`src/rtl/instr_fetch.sv`:
```
// Byte-serial instruction fetch: assembles four little-endian bytes into one instruction and
// holds it for decode until acknowledged. Optional inter-byte timeout under macro FETCH_TIMEOUT_EN.
module instr_fetch #(
    parameter int DATAWIDTH = 32,
    parameter int PCWIDTH   = 8,
    parameter int TIMEOUT   = 15
) (
    input  logic                 clk,
    input  logic                 reset,
    input  logic                 flush,
    input  logic [7:0]           byteIn,
    input  logic                 byteValid,
    output logic                 byteReady,
    output logic [DATAWIDTH-1:0] instruction,
    output logic                 instrValid,
    input  logic                 instrAck,
    output logic [PCWIDTH-1:0]   pc,
    output logic                 timeoutErr
);

    typedef enum logic {
        COLLECT = 1'b0,
        HOLD    = 1'b1
    } state_t;

    state_t                 r_state;
    state_t                 w_state_next;
    logic [1:0]             r_cnt;
    logic [DATAWIDTH-1:0]   r_asm;
    logic [PCWIDTH-1:0]     r_pc;
    logic                   w_accept;
    logic                   w_ack;
    logic                   w_timeout;

    always_ff @(posedge clk or posedge reset) begin
        if (reset) begin
            r_state <= COLLECT;
        end else begin
            r_state <= w_state_next;
        end
    end

    // flush outranks both byte acceptance and acknowledge
    always_comb begin
        w_state_next = r_state;
        w_accept     = 1'b0;
        w_ack        = 1'b0;
        byteReady    = (r_state == COLLECT);
        if (flush) begin
            w_state_next = COLLECT;
        end else begin
            case (r_state)
                COLLECT: begin
                    if (byteValid) begin
                        w_accept = 1'b1;
                        if (r_cnt == 2'd3) begin
                            w_state_next = HOLD;
                        end
                    end
                end
                HOLD: begin
                    if (instrAck) begin
                        w_ack        = 1'b1;
                        w_state_next = COLLECT;
                    end
                end
                default: w_state_next = COLLECT;
            endcase
        end
    end

    always_ff @(posedge clk or posedge reset) begin
        if (reset) begin
            r_cnt <= 2'd0;
            r_asm <= '0;
            r_pc  <= '0;
        end else if (flush) begin
            r_cnt <= 2'd0;
            r_asm <= '0;
            r_pc  <= '0;
        end else begin
            if (w_accept) begin
                r_asm[{r_cnt, 3'b000} +: 8] <= byteIn;
                r_cnt                       <= r_cnt + 2'd1;
            end else if (w_timeout) begin
                r_cnt <= 2'd0;
                r_asm <= '0;
            end
            if (w_ack) begin
                r_pc <= r_pc + 1'b1;
            end
        end
    end

`ifdef FETCH_TIMEOUT_EN
    localparam int IDLE_W = $clog2(TIMEOUT + 1);

    logic [IDLE_W-1:0] r_idle;
    logic              r_tout;
    logic              w_idle_run;
    logic [IDLE_W-1:0] w_idle_inc;

    // idle time only counts between bytes of a partially assembled instruction
    assign w_idle_run = (r_state == COLLECT) && (r_cnt != 2'd0) && !w_accept && !flush;
    assign w_idle_inc = r_idle + 1'b1;
    assign w_timeout  = w_idle_run && (w_idle_inc == IDLE_W'(TIMEOUT));

    always_ff @(posedge clk or posedge reset) begin
        if (reset) begin
            r_idle <= '0;
            r_tout <= 1'b0;
        end else begin
            r_tout <= w_timeout;
            if (w_idle_run && !w_timeout) begin
                r_idle <= w_idle_inc;
            end else begin
                r_idle <= '0;
            end
        end
    end

    assign timeoutErr = r_tout;
`else
    assign w_timeout  = 1'b0;
    assign timeoutErr = 1'b0;
`endif

    assign instrValid  = (r_state == HOLD);
    assign instruction = instrValid ? r_asm : '0;
    assign pc          = r_pc;

endmodule
```
`config.mk`:
```
export PLATFORM = ihp-sg13g2
export DESIGN_NAME = instr_fetch
export DESIGN_NICKNAME = d
export VERILOG_FILES = /design/src/rtl/instr_fetch.sv
export SDC_FILE = /design/constraint.sdc
export NUM_CORES = 1
export LEC_CHECK = 0
export ABC_AREA = 1
export BUFFER_PORTS_ARGS = -buffer_cell sg13g2_buf_2
export CORE_MARGIN = 20
export CORE_UTILIZATION = 30
export DETAILED_ROUTE_END_ITERATION = 6
export PLACE_DENSITY_LB_ADDON = 0.15
export SLEW_MARGIN = 25
export SYNTH_ARGS = -nofsm -noshare
export SYNTH_HDL_FRONTEND = slang
export SYNTH_SLANG_ARGS = --single-unit
```
`constraint.sdc`:
```
create_clock -name clk -period 1.4 [get_ports clk]
set_clock_uncertainty 0.15 [all_clocks]
set_input_delay 0.21 -clock clk [delete_from_list [all_inputs] [get_ports clk]]
set_output_delay 0.21 -clock clk [all_outputs]
set_load 0.005 [all_outputs]
```
`ihp-sg13g2_excerpts/config.mk`:
```
# Excerpt of ihp-sg13g2/config.mk
# A value set with ?= is a default, which the design's own settings replace.
export DONT_USE_CELLS += \
sg13g2_lgcp_1 \
sg13g2_sighold \
sg13g2_slgcp_1 \
sg13g2_dfrbp_2
export CORE_MARGIN ?= 17.5
export PLACE_DENSITY ?= 0.65
export MIN_ROUTING_LAYER    ?= Metal2
export MAX_ROUTING_LAYER    ?= Metal5
```
`ihp-sg13g2_excerpts/tech.lef`:
```
# Excerpt of ihp-sg13g2/lef/sg13g2_tech.lef
LAYER Metal1
  TYPE ROUTING ;
  DIRECTION HORIZONTAL ;
  PITCH 0.42 ;
  WIDTH 0.16 ;
END Metal1
LAYER Metal2
  TYPE ROUTING ;
  DIRECTION VERTICAL ;
  PITCH 0.48 ;
  WIDTH 0.20 ;
END Metal2
LAYER Metal3
  TYPE ROUTING ;
  DIRECTION HORIZONTAL ;
  PITCH 0.42 ;
  WIDTH 0.20 ;
END Metal3
LAYER Metal4
  TYPE ROUTING ;
  DIRECTION VERTICAL ;
  PITCH 0.48 ;
  WIDTH 0.20 ;
END Metal4
LAYER Metal5
  TYPE ROUTING ;
  DIRECTION HORIZONTAL ;
  PITCH 0.42 ;
  WIDTH 0.20 ;
END Metal5
# Excerpt of ihp-sg13g2/lef/sg13g2_stdcell.lef
SITE CoreSite
  CLASS CORE ;
  SIZE 0.48 BY 3.78 ;
END CoreSite
```
`ihp-sg13g2_excerpts/setRC.tcl`:
```
# Excerpt of ihp-sg13g2/setRC.tcl
# Resistance in kohm and capacitance in pF, per um of wire. Final timing uses extracted values instead.
set_layer_rc -layer Metal2 -resistance 2.53519E-03 -capacitance 1.69121E-04
set_layer_rc -layer Metal3 -resistance 1.54329E-03 -capacitance 1.82832E-04
set_layer_rc -layer Metal4 -resistance 6.31424E-04 -capacitance 1.66454E-04
set_layer_rc -layer Metal5 -resistance 6.84051E-04 -capacitance 8.57431E-05
set_wire_rc -signal -resistance 2.07259E-03 -capacitance 1.73072E-04
set_wire_rc -clock -resistance 2.48603E-03 -capacitance 1.44812E-04
```
`ihp-sg13g2_excerpts/cells.lib`:
```
/* Excerpt of the cell library that the flow read, with its values unchanged. Cells: for some kinds
   of gate, the type with the most instances after synthesis of the first run. Some cells of the
   worst setup path after synthesis of the first run are included. Some of that path's arcs have
   their delay table, with only the index points near the path's slews and loads. Further tables are
   examples, with their first few index points only. Everything else is left out. */
/* ihp-sg13g2/lib/sg13g2_stdcell_typ_1p20V_25C.lib */
library (sg13g2_stdcell_typ_1p20V_25C) {
  delay_model : table_lookup;
  capacitive_load_unit (1,pf);
  leakage_power_unit : "1pW";
  time_unit : "1ns";
  voltage_unit : "1V";
  nom_temperature : 25;
  nom_voltage : 1.2;
  operating_conditions (sg13g2_stdcell_typ_1p20V_25C) {
    process : 1;
    temperature : 25;
    voltage : 1.2;
  }
  lu_table_template (TIMING_DELAY_7x7ds1) {
    variable_1 : input_net_transition;
    variable_2 : total_output_net_capacitance;
  }
  power_lut_template (passive_POWER_7x1ds1) {
    variable_1 : input_transition_time;
  }
  cell (sg13g2_buf_8) {
    area : 23.5872;
    pin (X) {
      direction : "output";
      function : "A";
      timing () {
        related_pin : "A";
        timing_sense : positive_unate;
        timing_type : combinational;
        cell_rise (TIMING_DELAY_7x7ds1) {
          index_1 ("0.0186, 0.0966");
          index_2 ("0.001, 0.1872, 0.312");
          values ( \
            "0.0558704, 0.128711, 0.172578", \
            "0.0936785, 0.167695, 0.211413" \
          );
        }
      }
    }
    pin (A) {
      direction : "input";
      capacitance : 0.00856578;
      rise_capacitance : 0.00870885;
      fall_capacitance : 0.00842272;
    }
  }
  cell (sg13g2_dfrbpq_1) {
    area : 48.9888;
    cell_leakage_power : 510.516;
    pin (Q) {
      direction : "output";
      function : "IQ";
      timing () {
        related_pin : "CLK";
        timing_sense : non_unate;
        timing_type : rising_edge;
        cell_rise (TIMING_DELAY_7x7ds1) {
          index_1 ("0.0186, 0.0966, 0.174");
          index_2 ("0.001, 0.0234");
          values ( \
            "0.156312, 0.221556", \
            "0.193883, 0.259702", \
            "0.219552, 0.28525" \
          );
        }
      }
    }
    pin (CLK) {
      direction : "input";
      capacitance : 0.00276968;
      rise_capacitance : 0.00296935;
      fall_capacitance : 0.00253673;
      internal_power () {
        rise_power (passive_POWER_7x1ds1) {
          index_1 ("0.0186, 0.0966, 0.174");
          values ( \
            "0.0110468, 0.0106605, 0.0106869" \
          );
        }
      }
    }
    pin (D) {
      direction : "input";
      capacitance : 0.00141962;
      rise_capacitance : 0.00140953;
      fall_capacitance : 0.00142972;
    }
    pin (RESET_B) {
      direction : "input";
      capacitance : 0.00508666;
      rise_capacitance : 0.00509659;
      fall_capacitance : 0.00507838;
    }
    ff (IQ,IQN) {
      clear : "RESET_B'";
      clocked_on : "CLK";
      next_state : "D";
    }
  }
  cell (sg13g2_inv_1) {
    area : 5.4432;
    cell_leakage_power : 63.0032;
    pin (Y) {
      direction : "output";
      function : "!(A)";
    }
    pin (A) {
      direction : "input";
      capacitance : 0.00286745;
      rise_capacitance : 0.0029192;
      fall_capacitance : 0.00281571;
    }
  }
  cell (sg13g2_nand2_1) {
    area : 7.2576;
    cell_leakage_power : 81.2456;
    pin (Y) {
      direction : "output";
      function : "!(A*B)";
    }
    pin (A) {
      direction : "input";
      capacitance : 0.00288593;
      rise_capacitance : 0.00292764;
      fall_capacitance : 0.00284422;
    }
    pin (B) {
      direction : "input";
      capacitance : 0.00297812;
      rise_capacitance : 0.00309603;
      fall_capacitance : 0.0028602;
    }
  }
  cell (sg13g2_nand3_1) {
    area : 9.072;
    pin (Y) {
      direction : "output";
      function : "!(A*B*C)";
      timing () {
        related_pin : "A";
        timing_sense : negative_unate;
        timing_type : combinational;
        cell_fall (TIMING_DELAY_7x7ds1) {
          index_1 ("0.0186, 0.0966, 0.174");
          index_2 ("0.001, 0.0234, 0.039");
          values ( \
            "0.0439296, 0.180243, 0.273306", \
            "0.0694206, 0.217081, 0.310674", \
            "0.0856332, 0.252329, 0.347774" \
          );
        }
      }
    }
    pin (A) {
      direction : "input";
      capacitance : 0.00287977;
      rise_capacitance : 0.00291574;
      fall_capacitance : 0.0028438;
    }
    pin (B) {
      direction : "input";
      capacitance : 0.00300949;
      rise_capacitance : 0.00311491;
      fall_capacitance : 0.00290407;
    }
    pin (C) {
      direction : "input";
      capacitance : 0.00297917;
      rise_capacitance : 0.00310025;
      fall_capacitance : 0.00285809;
    }
  }
  cell (sg13g2_nor2_1) {
    area : 7.2576;
    cell_leakage_power : 82.9235;
    pin (Y) {
      direction : "output";
      function : "!(A+B)";
    }
    pin (A) {
      direction : "input";
      capacitance : 0.00304068;
      rise_capacitance : 0.00301218;
      fall_capacitance : 0.00306918;
    }
    pin (B) {
      direction : "input";
      capacitance : 0.00291906;
      rise_capacitance : 0.00299277;
      fall_capacitance : 0.00284534;
    }
  }
  cell (sg13g2_nor2_2) {
    area : 10.8864;
    pin (Y) {
      direction : "output";
      function : "!(A+B)";
      timing () {
        related_pin : "A";
        timing_sense : negative_unate;
        timing_type : combinational;
        cell_rise (TIMING_DELAY_7x7ds1) {
          index_1 ("0.0186, 0.0966, 0.174");
          index_2 ("0.001, 0.0234, 0.039");
          values ( \
            "0.0393946, 0.106203, 0.15156", \
            "0.0627281, 0.136898, 0.183051", \
            "0.0745904, 0.16073, 0.209575" \
          );
        }
      }
    }
    pin (A) {
      direction : "input";
      capacitance : 0.00580332;
      rise_capacitance : 0.0057576;
      fall_capacitance : 0.00584904;
    }
    pin (B) {
      direction : "input";
      capacitance : 0.00560432;
      rise_capacitance : 0.00575112;
      fall_capacitance : 0.00545751;
    }
  }
  cell (sg13g2_o21ai_1) {
    area : 9.072;
    cell_leakage_power : 126.64;
    pin (Y) {
      direction : "output";
      function : "!((A1+A2)*B1)";
    }
    pin (A1) {
      direction : "input";
      capacitance : 0.00337155;
      rise_capacitance : 0.00346418;
      fall_capacitance : 0.00327892;
    }
    pin (A2) {
      direction : "input";
      capacitance : 0.0033406;
      rise_capacitance : 0.00352754;
      fall_capacitance : 0.00315366;
    }
    pin (B1) {
      direction : "input";
      capacitance : 0.00320963;
      rise_capacitance : 0.00329962;
      fall_capacitance : 0.00311964;
    }
  }
}
```
After elaboration in Yosys (flattened, before gate mapping)
Cells that the tools add are included.

operators by class
  add/sub/neg operators = 3
  multipliers = 0
  divide/modulo/power cells = 0
  $lt $le $gt $ge = 0
  eq/ne operators = 1
  shift operators = 2
  muxes and demuxes = 19
  bitwise operators = 1
  reduce and logical (&&, ||, !) cells = 2

operators by type and width
  cell                      number
  $mux W32                  3
  $bwmux W32                1
  $shift A8 B7 Y32 const A  1
  $shiftx A8 B7 Y32         1
  $mux W8                   2
  $mux W1                   10
  $add A8 B1 Y8 const B     1
  $neg A5 Y7                1
  $mux W2                   2
  $reduce_bool A2 Y1        2
  $add A2 B1 Y2 const B     1
  $eq A2 B2 Y1 const B      1
  $pmux W1 S2               1
  $not A1 Y1                1

word-level totals
  bits in registers = 43
  bits in latches = 0
  memory bits (writable) = 0
  bits in read-only memories = 0
  input bits = 13
  output and inout port bits = 43
  logic and storage cells = 32
  memories kept = 0

Depth between registers and ports, before layout
Gate-level depths: netlist of the first run.

  depth in word-level cells = 5
  mapped depth = 8
  depth with buffers taken out = 6

Worst setup path before layout of the first run
OpenSTA, ideal clock, no wires.

  path kind = flip-flop to flip-flop
  start = register r_state (netlist: instrValid)
  end = register r_pc[7] (netlist: pc[7])
  setup time = 0.119 ns
  data arrival time = 0.775 ns
  data required time = 1.131 ns
  slack = 0.355 ns
  cell stages (with the launch flop) = 7
  buffers on the path = 1
  period minus slack after synthesis = 1.045 ns
  cells stage by stage = dfrbpq_1 buf_8 nand3_1 nor2_2 nand3_1 nand2b_1 nor2b_2

on the way
  cells in the longest elaborated chain, start to end = 3

ends and longest elaborated chain
  element                       line  source
  from (decl)                   26    state_t r_state;
  from (signal assigned)        39    r_state <= w_state_next;
  $mux W1                       52    case (r_state)
  $mux W1                       49    if (flush) begin
  $reduce_bool A2 Y1 (no line)  -
  to (signal assigned)          90    r_pc <= r_pc + 1'b1;
  to (decl)                     30    logic [PCWIDTH-1:0] r_pc;

Every way passes these cells.
A chain may end at the register's enable or synchronous reset.

Worst setup path after layout of the first run
  start = register r_state (netlist: instrValid)
  end = output port instruction[24]

on the way
  cells in the longest elaborated chain, start to end = 1

ends and longest elaborated chain
  element    line  source
  $mux W32   129   assign instruction = instrValid ? r_asm : '0;
  to (decl)  14    output logic [DATAWIDTH-1:0] instruction,

Every way passes these cells.

Use of the excerpt's cells after synthesis of the first run
cells by type
  cell type         number  total area (µm²)
  nand2_1           72      522.5
  dfrbpq_1          43      2106.5
  inv_1             41      223.2
  o21ai_1           34      308.4
  nand3_1           11      99.8
  nor2_1            8       58.1
  buf_8             1       23.6
  nor2_2            1       10.9
  other types (15)  35      344.7
  total             246     3697.7

Cell delays on the worst setup path before layout of the first run
OpenSTA, ideal clock, no wires.

start of the path
  path kind = flip-flop to flip-flop
  launch clock arrival = 0.0000 ns

arc by arc
  cell type  pins      transitions   slew at the input (ns)  load (pF)  arc delay (ns)
  dfrbpq_1   CLK -> Q  rise -> rise  0.0000                  0.0137     0.1843
  buf_8      A -> X    rise -> rise  0.0659                  0.0250     0.0883
  nand3_1    A -> Y    rise -> fall  0.0280                  0.0138     0.1256
  nor2_2     A -> Y    fall -> rise  0.1372                  0.0182     0.1308
  nand3_1    A -> Y    rise -> fall  0.1020                  0.0058     0.1022
  nand2b_1   B -> Y    fall -> rise  0.0843                  0.0027     0.0543
  nor2b_2    B_N -> Y  rise -> rise  0.0392                  0.0014     0.0898

end of the path
  data arrival time = 0.7752 ns
  data required time = 1.1305 ns
  slack = 0.3554 ns

==> results.toml, run 1 <==
[finish]
layout_cell_share_with_drive_strength_beyond_1_pct = 24.5
n_fill_cell = 802
area_growth_syn_to_layout_pct = 18.9
post_layout_nonfiller_instances = 323
final_nets = 333
n_antenna_cell = 0

[global_route]
grt_max_degree = 9
number_of_global_route_vias_before_repair = 1832
grt_first_pass_wirelength_microns = 11600
total_routing_usage_reported_by_global_routing_pct = 4.85
antenna_found_initial = 0
global_route.overflow_total = 0

[cts]
cts_htree_levels = 3
clock_tree.buffer_depth = 2
clock_latency_ps = 230
post_cts_hold_buffer_count = 0
cts_tree = "built"
clock-root-buffer = "buf_4"
cts.clk_slew.worst_paths_ps = 40
cts_num_sinks = 43
numCtsBuffers = 9

[synthesis]
yosys.cell_types.count = 23
yosysTopAreaCellShare_pct = 57.0
yosys-top-cells-area = "dfrbpq_1 (57%), nand2_1 (14%), o21ai_1 (8.3%)"
synthesis.instances = 246
synth_fp_nets = 259
synth.ff_latch_count = 43
netlist_area_sq_mm = 0.00370
yosysMostFrequentCell = "nand2_1"
yosys.area.top_type = "dfrbpq_1"
synthTopCellsByCount = "nand2_1 (72), dfrbpq_1 (43), inv_1 (41)"
yosys_warnings = 1
seq_area_frac_synth_pct = 57.0
avgSynthCellArea_sq_um = 15.0
ys.flop_type = "dfrbpq_1"

[power_and_ir_drop]
peakVddDrop_v = 0.00589
power.total_w = 0.00236
power_density_mw_per_mm2 = 537
cellLeakagePower_nw = 464

[sta]
setup_viol = 0
worst_pin_slew_ps = 241
grt_setup_unrepaired = "false"
period_minus_slack_ps = 1260
tns_ps = 0
timing_max_transition_violations_final = 0
fin_crit_sh_pct = 89.7
slew-limit-headroom_pct = 90.4
final-hold-violation-count = 0
fmax_ghz = 0.797
max_fanout_violation_count = 0

[worst_setup_path]
wp_data_required_ps = 1040
setup.worst_path.start = "instrValid"
worstSetupPathType = "reg -> out"
kind_of_end_point_of_the_critical_path = "output port"
setup_slack_on_the_worst_flop_to_flop_path_ps = 310
start_kind = "flip-flop"
worst_r2r_path_depth = 5
reg2reg_from = "instrValid"
worst_r2r_end = "pc[7]"
critPathArrivalTime_ps = 900
critPathCapture = "instruction[24]"
critical_path.max_fanout = 7

[floorplan]
fp-row-count = 28
tapcell.inserted = 0
ios = 56
core_sq_mm = 0.0117
die_y_microns = 151
initial_utilization_pct = 31.6
die_area_sq_mm = 0.0228
dieWidth_microns = 151

[drt]
via_to_cell_ratio = 5.24
first_pass_iters = 4
dr_total_vias = 1694
avgRoutedWirePerCell_microns = 24.5
detail_route.wirelength_microns = 7910
drt_iter0_drc = 38
ant_nets = 0
residual_drc = 0

[job]
number_of_maximum_capacitance_violations = 0

[min_path]
hold_path_class = "in -> reg"

[placement]
gp_congestion = 0.498
port-buffer-count = 54
dp_hpwl_microns = 6030
place_inst = 309

[run_status]
status = "finished clean"
-- area by class of cell --
| type | count | area, sq um | share of cell area, % |
|---|---|---|---|
| Multi-Input combinational cell | 150 | 1250 | 28.5 |
| Timing Repair Buffer | 72 | 631 | 14.4 |
| Clock buffer | 9 | 131 | 2.97 |
| Sequential cell | 43 | 2110 | 48.0 |
| Tie cell | 1 | 7.26 | 0.165 |
| Inverter | 43 | 238 | 5.41 |
| Clock inverter | 5 | 27.2 | 0.619 |
-- cell usage in the layout (no fill, tap or decap) --
| cell | synthesis | final |
|---|---|---|
| nand2_2 | 4 | 4 |
| buf_4 | 1 | 10 |
| nand3_1 | 11 | 11 |
| a21oi_1 | 4 | 4 |
| nor2b_1 | 3 | 3 |
| nor2_1 | 8 | 8 |
| buf_2 | 2 | 56 |
| nor3_2 | 1 | 1 |
| nor2_2 | 1 | 1 |
| inv_2 | 2 | 2 |
| nand4_1 | 1 | 1 |
| tielo | 1 | 1 |
| dfrbpq_1 | 43 | 42 |
| nor3_1 | 4 | 4 |
| buf_1 | 5 | 15 |
| nand2_1 | 72 | 72 |
| and2_1 | 1 | 1 |
| o21ai_1 | 34 | 34 |
| nand2b_1 | 2 | 2 |
| a21oi_2 | 3 | 3 |
| dfrbpq_2 | 0 | 1 |
| nor2b_2 | 1 | 1 |
| inv_1 | 41 | 46 |
-- stage by stage --
stage               hold WS, ps  util (%)  area [sq um]  setup WS, ps
floorplan                   118         -          3700          82.2
detailed placement          132      36.2          4230           253
global placement            130      36.2          4230           254
finish                     20.8      37.6          4400           145
global route               9.24      37.6          4400          36.6
CTS                        7.13      37.6          4390          18.3
-- report_power, final --
part | switching [W] | total, W | internal [W]
clock network | 0.000285 | 0.000532 | 0.000247
logic | 0.0000802 | 0.000111 | 0.0000311
registers | 0.0000135 | 0.00172 | 0.00170
-- logic make-up after synthesis --
| group | Yosys count | share of synthesized area [%] |
|---|---|---|
| AOI/OAI and AO/OA | 41 | 10.5 |
| buffers and inverters | 52 | 8.93 |
| DFF | 43 | 57.0 |
| other | 1 | 0.196 |
| and+or+nand+nor | 109 | 23.4 |
-- per-layer routing --
metal   wire, microns  part of all wire [%]  track usage, %  vias to the layer above
Metal3           3780                    48            8.49                        8
Metal2           4090                    52            11.2                      742
Metal1              -                     -               -                      944
Metal5              0                     0               0                        -
Metal4             43                  0.54               0                        0
-- what timing repair did --
item,in CTS,in global routing
hold endpoints to repair,0,0
pin swaps,0,0
setup endpoints to repair,2,22
gates resized for setup,1,3
setup buffers,0,0
-- registers in the layout (all words and copies together) (netlist names) --
name and flops:
r_asm 32, pc 8, instrValid 1, r_cnt 2
-- worst min path at each step --
stage	start	end	slack, ps	cells past startpoint
floorplan	r_asm[12]	r_asm[12]	120	2
global placement	r_asm[21]	r_asm[21]	130	2
detailed placement	r_asm[13]	r_asm[13]	130	2
CTS	instrAck	pc[0]	7	3
global route	instrAck	pc[0]	9	3
finish	instrAck	pc[0]	20	3
-- critical path, cell delays in order (launching register included) --
cell and delay [ps]:
dfrbpq_2 230, buf_4 140, buf_1 120, nand2_1 70
inv_1 30, buf_2 70
Power figures use the tool's default switching activity.
==> run 2, diff against run 1 <==
--- a/config.mk
+++ b/config.mk
@@ -7,7 +7,8 @@
 export LEC_CHECK = 0
 export ABC_AREA = 1
 export BUFFER_PORTS_ARGS = -buffer_cell sg13g2_buf_2
-export CORE_MARGIN = 20
+export CORE_ASPECT_RATIO = 1.1
+export CORE_MARGIN = 24
 export CORE_UTILIZATION = 30
 export DETAILED_ROUTE_END_ITERATION = 6
 export PLACE_DENSITY_LB_ADDON = 0.15
==> run 2 against run 1 <==
Non-clock buffer count increased by 3; hold slack improved by 6.6 ps; sequential share of layout area decreased by 0.74 points; via count decreased by 0.30%; setup slack improved by 18 ps; count of clock-buffer cells in the layout unchanged; register-to-register slack got worse by 40 ps; combinational power increased by 7%; routed wire length increased by 1.8%; critical path type unchanged.
==> results.toml, run 2 (synthesis results as in run 1) <==
[run_status]
status = "finished clean"

[finish]
top_register = "r_asm"
area_growth_syn_to_layout_pct = 20.8
post_layout_nonfiller_instances = 326
multi_input_comb_area_sq_mm = 0.00125
layout_commonest_cell = "nand2_1"
ff_latch_area_sq_mm = 0.00211
n_antenna_cell = 0
layout_cell_share_with_drive_strength_beyond_1_pct = 26.4
postLayoutCoreUtil_pct = 37.3
final_nets = 336
largest_register_ff_count = 32
n_fill_cell = 818
mostFrequentLayoutCells = "nand2_1 (72), buf_2 (60), inv_1 (46)"

[global_route]
use_metal3_pct = 7.52
gr_util_metal2_pct = 10.7
antenna_found_initial = 0
gr-usage-metal4_pct = 0
total_routing_usage_reported_by_global_routing_pct = 4.45
grt_first_pass_wirelength_microns = 12300
global_route.overflow_total = 0
global_route.peak_usage_layer = "Metal2"
grt_max_degree = 9
number_of_global_route_vias_before_repair = 1864

[worst_setup_path]
crit_chain = "buf_4, buf_1, nand2_1, inv_1, buf_2"
crit_slowest_cell = "dfrbpq_2"
start_kind = "flip-flop"
critical_path.max_fanout = 8
worstSetupPathType = "reg -> out"
critPathArrivalTime_ps = 880
timing.critical_path.slowest_cell_delay_ps = 220
cp_top_family = "buffers and inverters"
critPathBufInv = 4
kind_of_end_point_of_the_critical_path = "output port"
wp_data_required_ps = 1040

[cts]
numCtsBuffers = 9
cts_num_sinks = 43
clock_latency_ps = 230
post_cts.repair.setup_buffers = 0
cts.clk_slew.worst_paths_ps = 50
clock_tree.buffer_depth = 2
clock-root-buffer = "buf_4"
post_cts_hold_buffer_count = 0
cts_tree = "built"
cts_htree_levels = 3

[placement]
place_inst = 312
dp_hpwl_microns = 6380
port-buffer-count = 54
gp_congestion = 0.501

[drt]
ant_nets = 0
avgRoutedWirePerCell_microns = 24.7
detail_route.wirelength_microns = 8060
drt_iter0_drc = 86
first_pass_iters = 4
dr_total_vias = 1689
residual_drc = 0
via_to_cell_ratio = 5.18

[floorplan]
initial_utilization_pct = 30.9
fp-row-count = 30
die_y_microns = 164
die_area_sq_mm = 0.0253
tapcell.inserted = 0
core_sq_mm = 0.0120
dieWidth_microns = 154
ios = 56

[sta]
final-hold-violation-count = 0
max_fanout_violation_count = 0
fmax_ghz = 0.809
period_minus_slack_ps = 1240
slew-limit-headroom_pct = 91.6
fin_crit_sh_pct = 88.3
setup_viol = 0
worst_pin_slew_ps = 211
grt_setup_unrepaired = "false"
timing_max_transition_violations_final = 0
tns_ps = 0

[min_path]
hold_path_class = "in -> reg"

[power_and_ir_drop]
peakVddDrop_v = 0.00468
power_density_mw_per_mm2 = 528
cellLeakagePower_nw = 479

[job]
number_of_maximum_capacitance_violations = 0
==> run 2: per-stage QoR <==
stage	hold WS (ps)	area (sq um)	total power [W]	setup slack (ps)
floorplan	118	3700	0.00180	82.2
finish	27.3	4470	0.00236	163
global route	14.7	4470	0.00244	50.1
global placement	130	4290	0.00186	210
detailed placement	131	4290	0.00186	228
CTS	17.8	4450	0.00238	32.0
==> run 2: power breakdown <==
part | internal [W] | switching [W]
sequential | 0.00170 | 0.0000128
combinational | 0.0000384 | 0.0000804
clock | 0.000247 | 0.000278
total | 0.00199 | 0.000371
==> run 2: repair_timing <==
item,in CTS,in global routing
pin swaps,0,0
setup endpoints to repair,21,20
gates resized for setup,2,4
cloned,0,0
==> run 2: worst paths after layout <==
path / from / end / slack [ps] / cells after the start
worst max-delay path: instrValid / instruction[29] / 160 / 5
worst min-delay path: instrAck / pc[0] / 30 / 3
min in group asynchronous: reset / pc[7] / 140 / 2
worst min register to register: r_asm[16] / r_asm[16] / 140 / 2
max in group asynchronous: reset / r_asm[3] / 640 / 4
worst max register to register: instrValid / r_asm[24] / 270 / 6
==> run 2: metal layers <==
| metal | up-vias | share of wire (%) | routed length (microns) |
|---|---|---|---|
| Metal5 | - | 0 | 0 |
| Metal4 | 0 | 0.12 | 10 |
| Metal3 | 2 | 47 | 3790 |
| Metal2 | 738 | 53 | 4250 |
| Metal1 | 949 | - | - |
==> run 2: final cells by class <==
cell class / count / area share, %
timing repair buffer: 75 / 15.7
sequential: 43 / 47.2
tie: 1 / 0.163
multi-input combinational: 150 / 28.1
clock buffer: 9 / 2.93
clock inverter: 5 / 0.610
inverter: 43 / 5.32
==> run 2: worst reg2reg max path, stage delays in order (launching register included) <==
cell and delay, ps:
dfrbpq_2 210, inv_1 70, nand2_2 80, nor3_2 110, inv_2 110, buf_1 150
o21ai_1 110
==> run 3, diff against run 2 <==
--- a/config.mk
+++ b/config.mk
@@ -5,7 +5,6 @@
 export SDC_FILE = /design/constraint.sdc
 export NUM_CORES = 1
 export LEC_CHECK = 0
-export ABC_AREA = 1
 export BUFFER_PORTS_ARGS = -buffer_cell sg13g2_buf_2
 export CORE_ASPECT_RATIO = 1.1
 export CORE_MARGIN = 24
==> run 3 against run 2 <==
Fmax is 2.8% lower; combinational power is 20% higher; cell count is 1.8% lower; via count is 4.0% higher; count of clock-buffer cells in the layout stayed put; clock power is 2% higher; critical path depth is 1 lower.
==> results.toml, run 3 <==
[floorplan]
tapcell.inserted = 0
ios = 56
initial_utilization_pct = 31.3
core_sq_mm = 0.0122
die_area_sq_mm = 0.0259
die_y_microns = 166
dieWidth_microns = 156
fp-row-count = 30

[drt]
wl_metal4_microns = 11
residual_drc = 0
detail_route.wirelength_microns = 8640
wl_metal2_microns = 4470
first_pass_iters = 4
ant_nets = 0
via_to_cell_ratio = 5.49
metal3WireLength_microns = 4160
dr_total_vias = 1757
drt_iter0_drc = 70
avgRoutedWirePerCell_microns = 27.0

[finish]
postLayoutCoreUtil_pct = 37.6
n_fill_cell = 816
layout_commonest_cell = "buf_2"
mostFrequentLayoutCells = "buf_2 (61), nand2_1 (44), dfrbpq_1 (43)"
n_antenna_cell = 0
ff_latch_area_sq_mm = 0.00211
layout_cell_share_with_drive_strength_beyond_1_pct = 23.8
multi_input_comb_area_sq_mm = 0.00151
final_nets = 330
largest_register_ff_count = 32
area_growth_syn_to_layout_pct = 20.1
post_layout_nonfiller_instances = 320
top_register = "r_asm"

[synthesis]
synthesis.instances = 232
ys.flop_type = "dfrbpq_1"
yosys-top-cells-area = "dfrbpq_1 (55%), nand2_1 (8.4%), a21oi_1 (8.1%)"
synth.ff_latch_count = 43
yosys.area.top_type = "dfrbpq_1"
avgSynthCellArea_sq_um = 16.4
yosysTopAreaCellShare_pct = 55.2
synth_fp_nets = 245
seq_area_frac_synth_pct = 55.2
netlist_area_sq_mm = 0.00382
synthTopCellsByCount = "nand2_1 (44), dfrbpq_1 (43), a21oi_1 (34)"
yosys_warnings = 1
yosys.cell_types.count = 23
yosysMostFrequentCell = "nand2_1"

[worst_setup_path]
critPathArrivalTime_ps = 910
critical_path.max_fanout = 8
setup_slack_on_the_worst_flop_to_flop_path_ps = 240
wp_data_required_ps = 1040
kind_of_end_point_of_the_critical_path = "output port"
worstSetupPathType = "reg -> out"
start_kind = "flip-flop"

[sta]
period_minus_slack_ps = 1270
worst_pin_slew_ps = 219
slew-limit-headroom_pct = 91.3
final-hold-violation-count = 0
finalWorstSetupSlack_ps = 128
setup_viol = 0
timing_max_transition_violations_final = 0
max_fanout_violation_count = 0
fin_crit_sh_pct = 90.9
grt_setup_unrepaired = "false"
tns_ps = 0
fmax_ghz = 0.786

[placement]
dp_hpwl_microns = 6650
port-buffer-count = 54
gp_congestion = 0.517
placement.setup.worst_slack_ps = 219
place_inst = 305

[cts]
cts_num_sinks = 43
cts_tree = "built"
post_cts.repair.setup_buffers = 0
numCtsBuffers = 9
cts_htree_levels = 3
cts.clk_slew.worst_paths_ps = 50
clock_tree.buffer_depth = 2
clock-root-buffer = "buf_4"
clock_latency_ps = 230

[global_route]
grt_max_degree = 9
gr-usage-metal4_pct = 0
global_route.peak_usage_layer = "Metal2"
use_metal3_pct = 8.09
antenna_found_initial = 0
grt_first_pass_wirelength_microns = 13500
number_of_global_route_vias_before_repair = 1943
total_routing_usage_reported_by_global_routing_pct = 4.73
gr_util_metal2_pct = 11.1
global_route.overflow_total = 0

[power_and_ir_drop]
power_density_mw_per_mm2 = 524
peakVddDrop_v = 0.00317
power.total_w = 0.00240
cellLeakagePower_nw = 487

[min_path]
hold_path_class = "in -> reg"

[run_status]
status = "finished clean"

[job]
number_of_maximum_capacitance_violations = 0
==> run 3: layout make-up <==
cell class	count	area share, %
Clock buffer	9	2.85
Clock inverter	5	0.594
Inverter	5	0.594
Multi-Input combinational cell	168	33.0
Sequential cell	43	46.0
Tie cell	1	0.158
Timing Repair Buffer	89	16.9
==> run 3: power by group <==
part | switching [W] | internal [W]
Clock | 0.000288 | 0.000247
Combinational | 0.0000870 | 0.0000561
Sequential | 0.0000156 | 0.00170
==> run 3: metal layers <==
layer | share of wire, % | up-vias
Metal1 | - | 953
Metal2 | 52 | 800
Metal3 | 48 | 4
Metal4 | 0.13 | 0
Metal5 | 0 | -
==> run 3: what timing repair did <==
item                                    CTS  global route
endpoints found under the setup margin    0            20
hold buffers                              1             0
endpoints found under the hold margin     5             0
resized for setup                         0             3
==> run 3: critical path, stage by stage (launching register included) <==
cell      delay (ps)
dfrbpq_1         230
buf_1            150
buf_2            130
and2_1           100
buf_2             70
==> run 3: cell families after synthesis <==
family,after synthesis,synth area share [%]
compound gates,42,9.99
xor+xnor,9,3.42
buf+inv,20,5.04
flops,43,55.2
other cells,1,0.190
simple gates,117,26.2
==> run 3: metrics by stage <==
stage | hold WS [ps] | instance area [sq um]
floorplan | 127 | 3820
global placement | 141 | 4400
detailed placement | 142 | 4400
CTS | 28.7 | 4580
global route | 21.5 | 4580
finish | 36.9 | 4580
==> run 3: final timing paths <==
| check | startpoint | endpoint | cells past startpoint |
|---|---|---|---|
| worst min register to register | r_asm[25] | r_asm[25] | 2 |
| max in group asynchronous | reset | r_asm[2] | 3 |
| worst max-delay path | instrValid | instruction[30] | 4 |
| min in group asynchronous | reset | r_asm[15] | 2 |
| worst max register to register | r_cnt[0] | r_asm[28] | 5 |
| worst min-delay path | byteIn[0] | r_asm[24] | 3 |
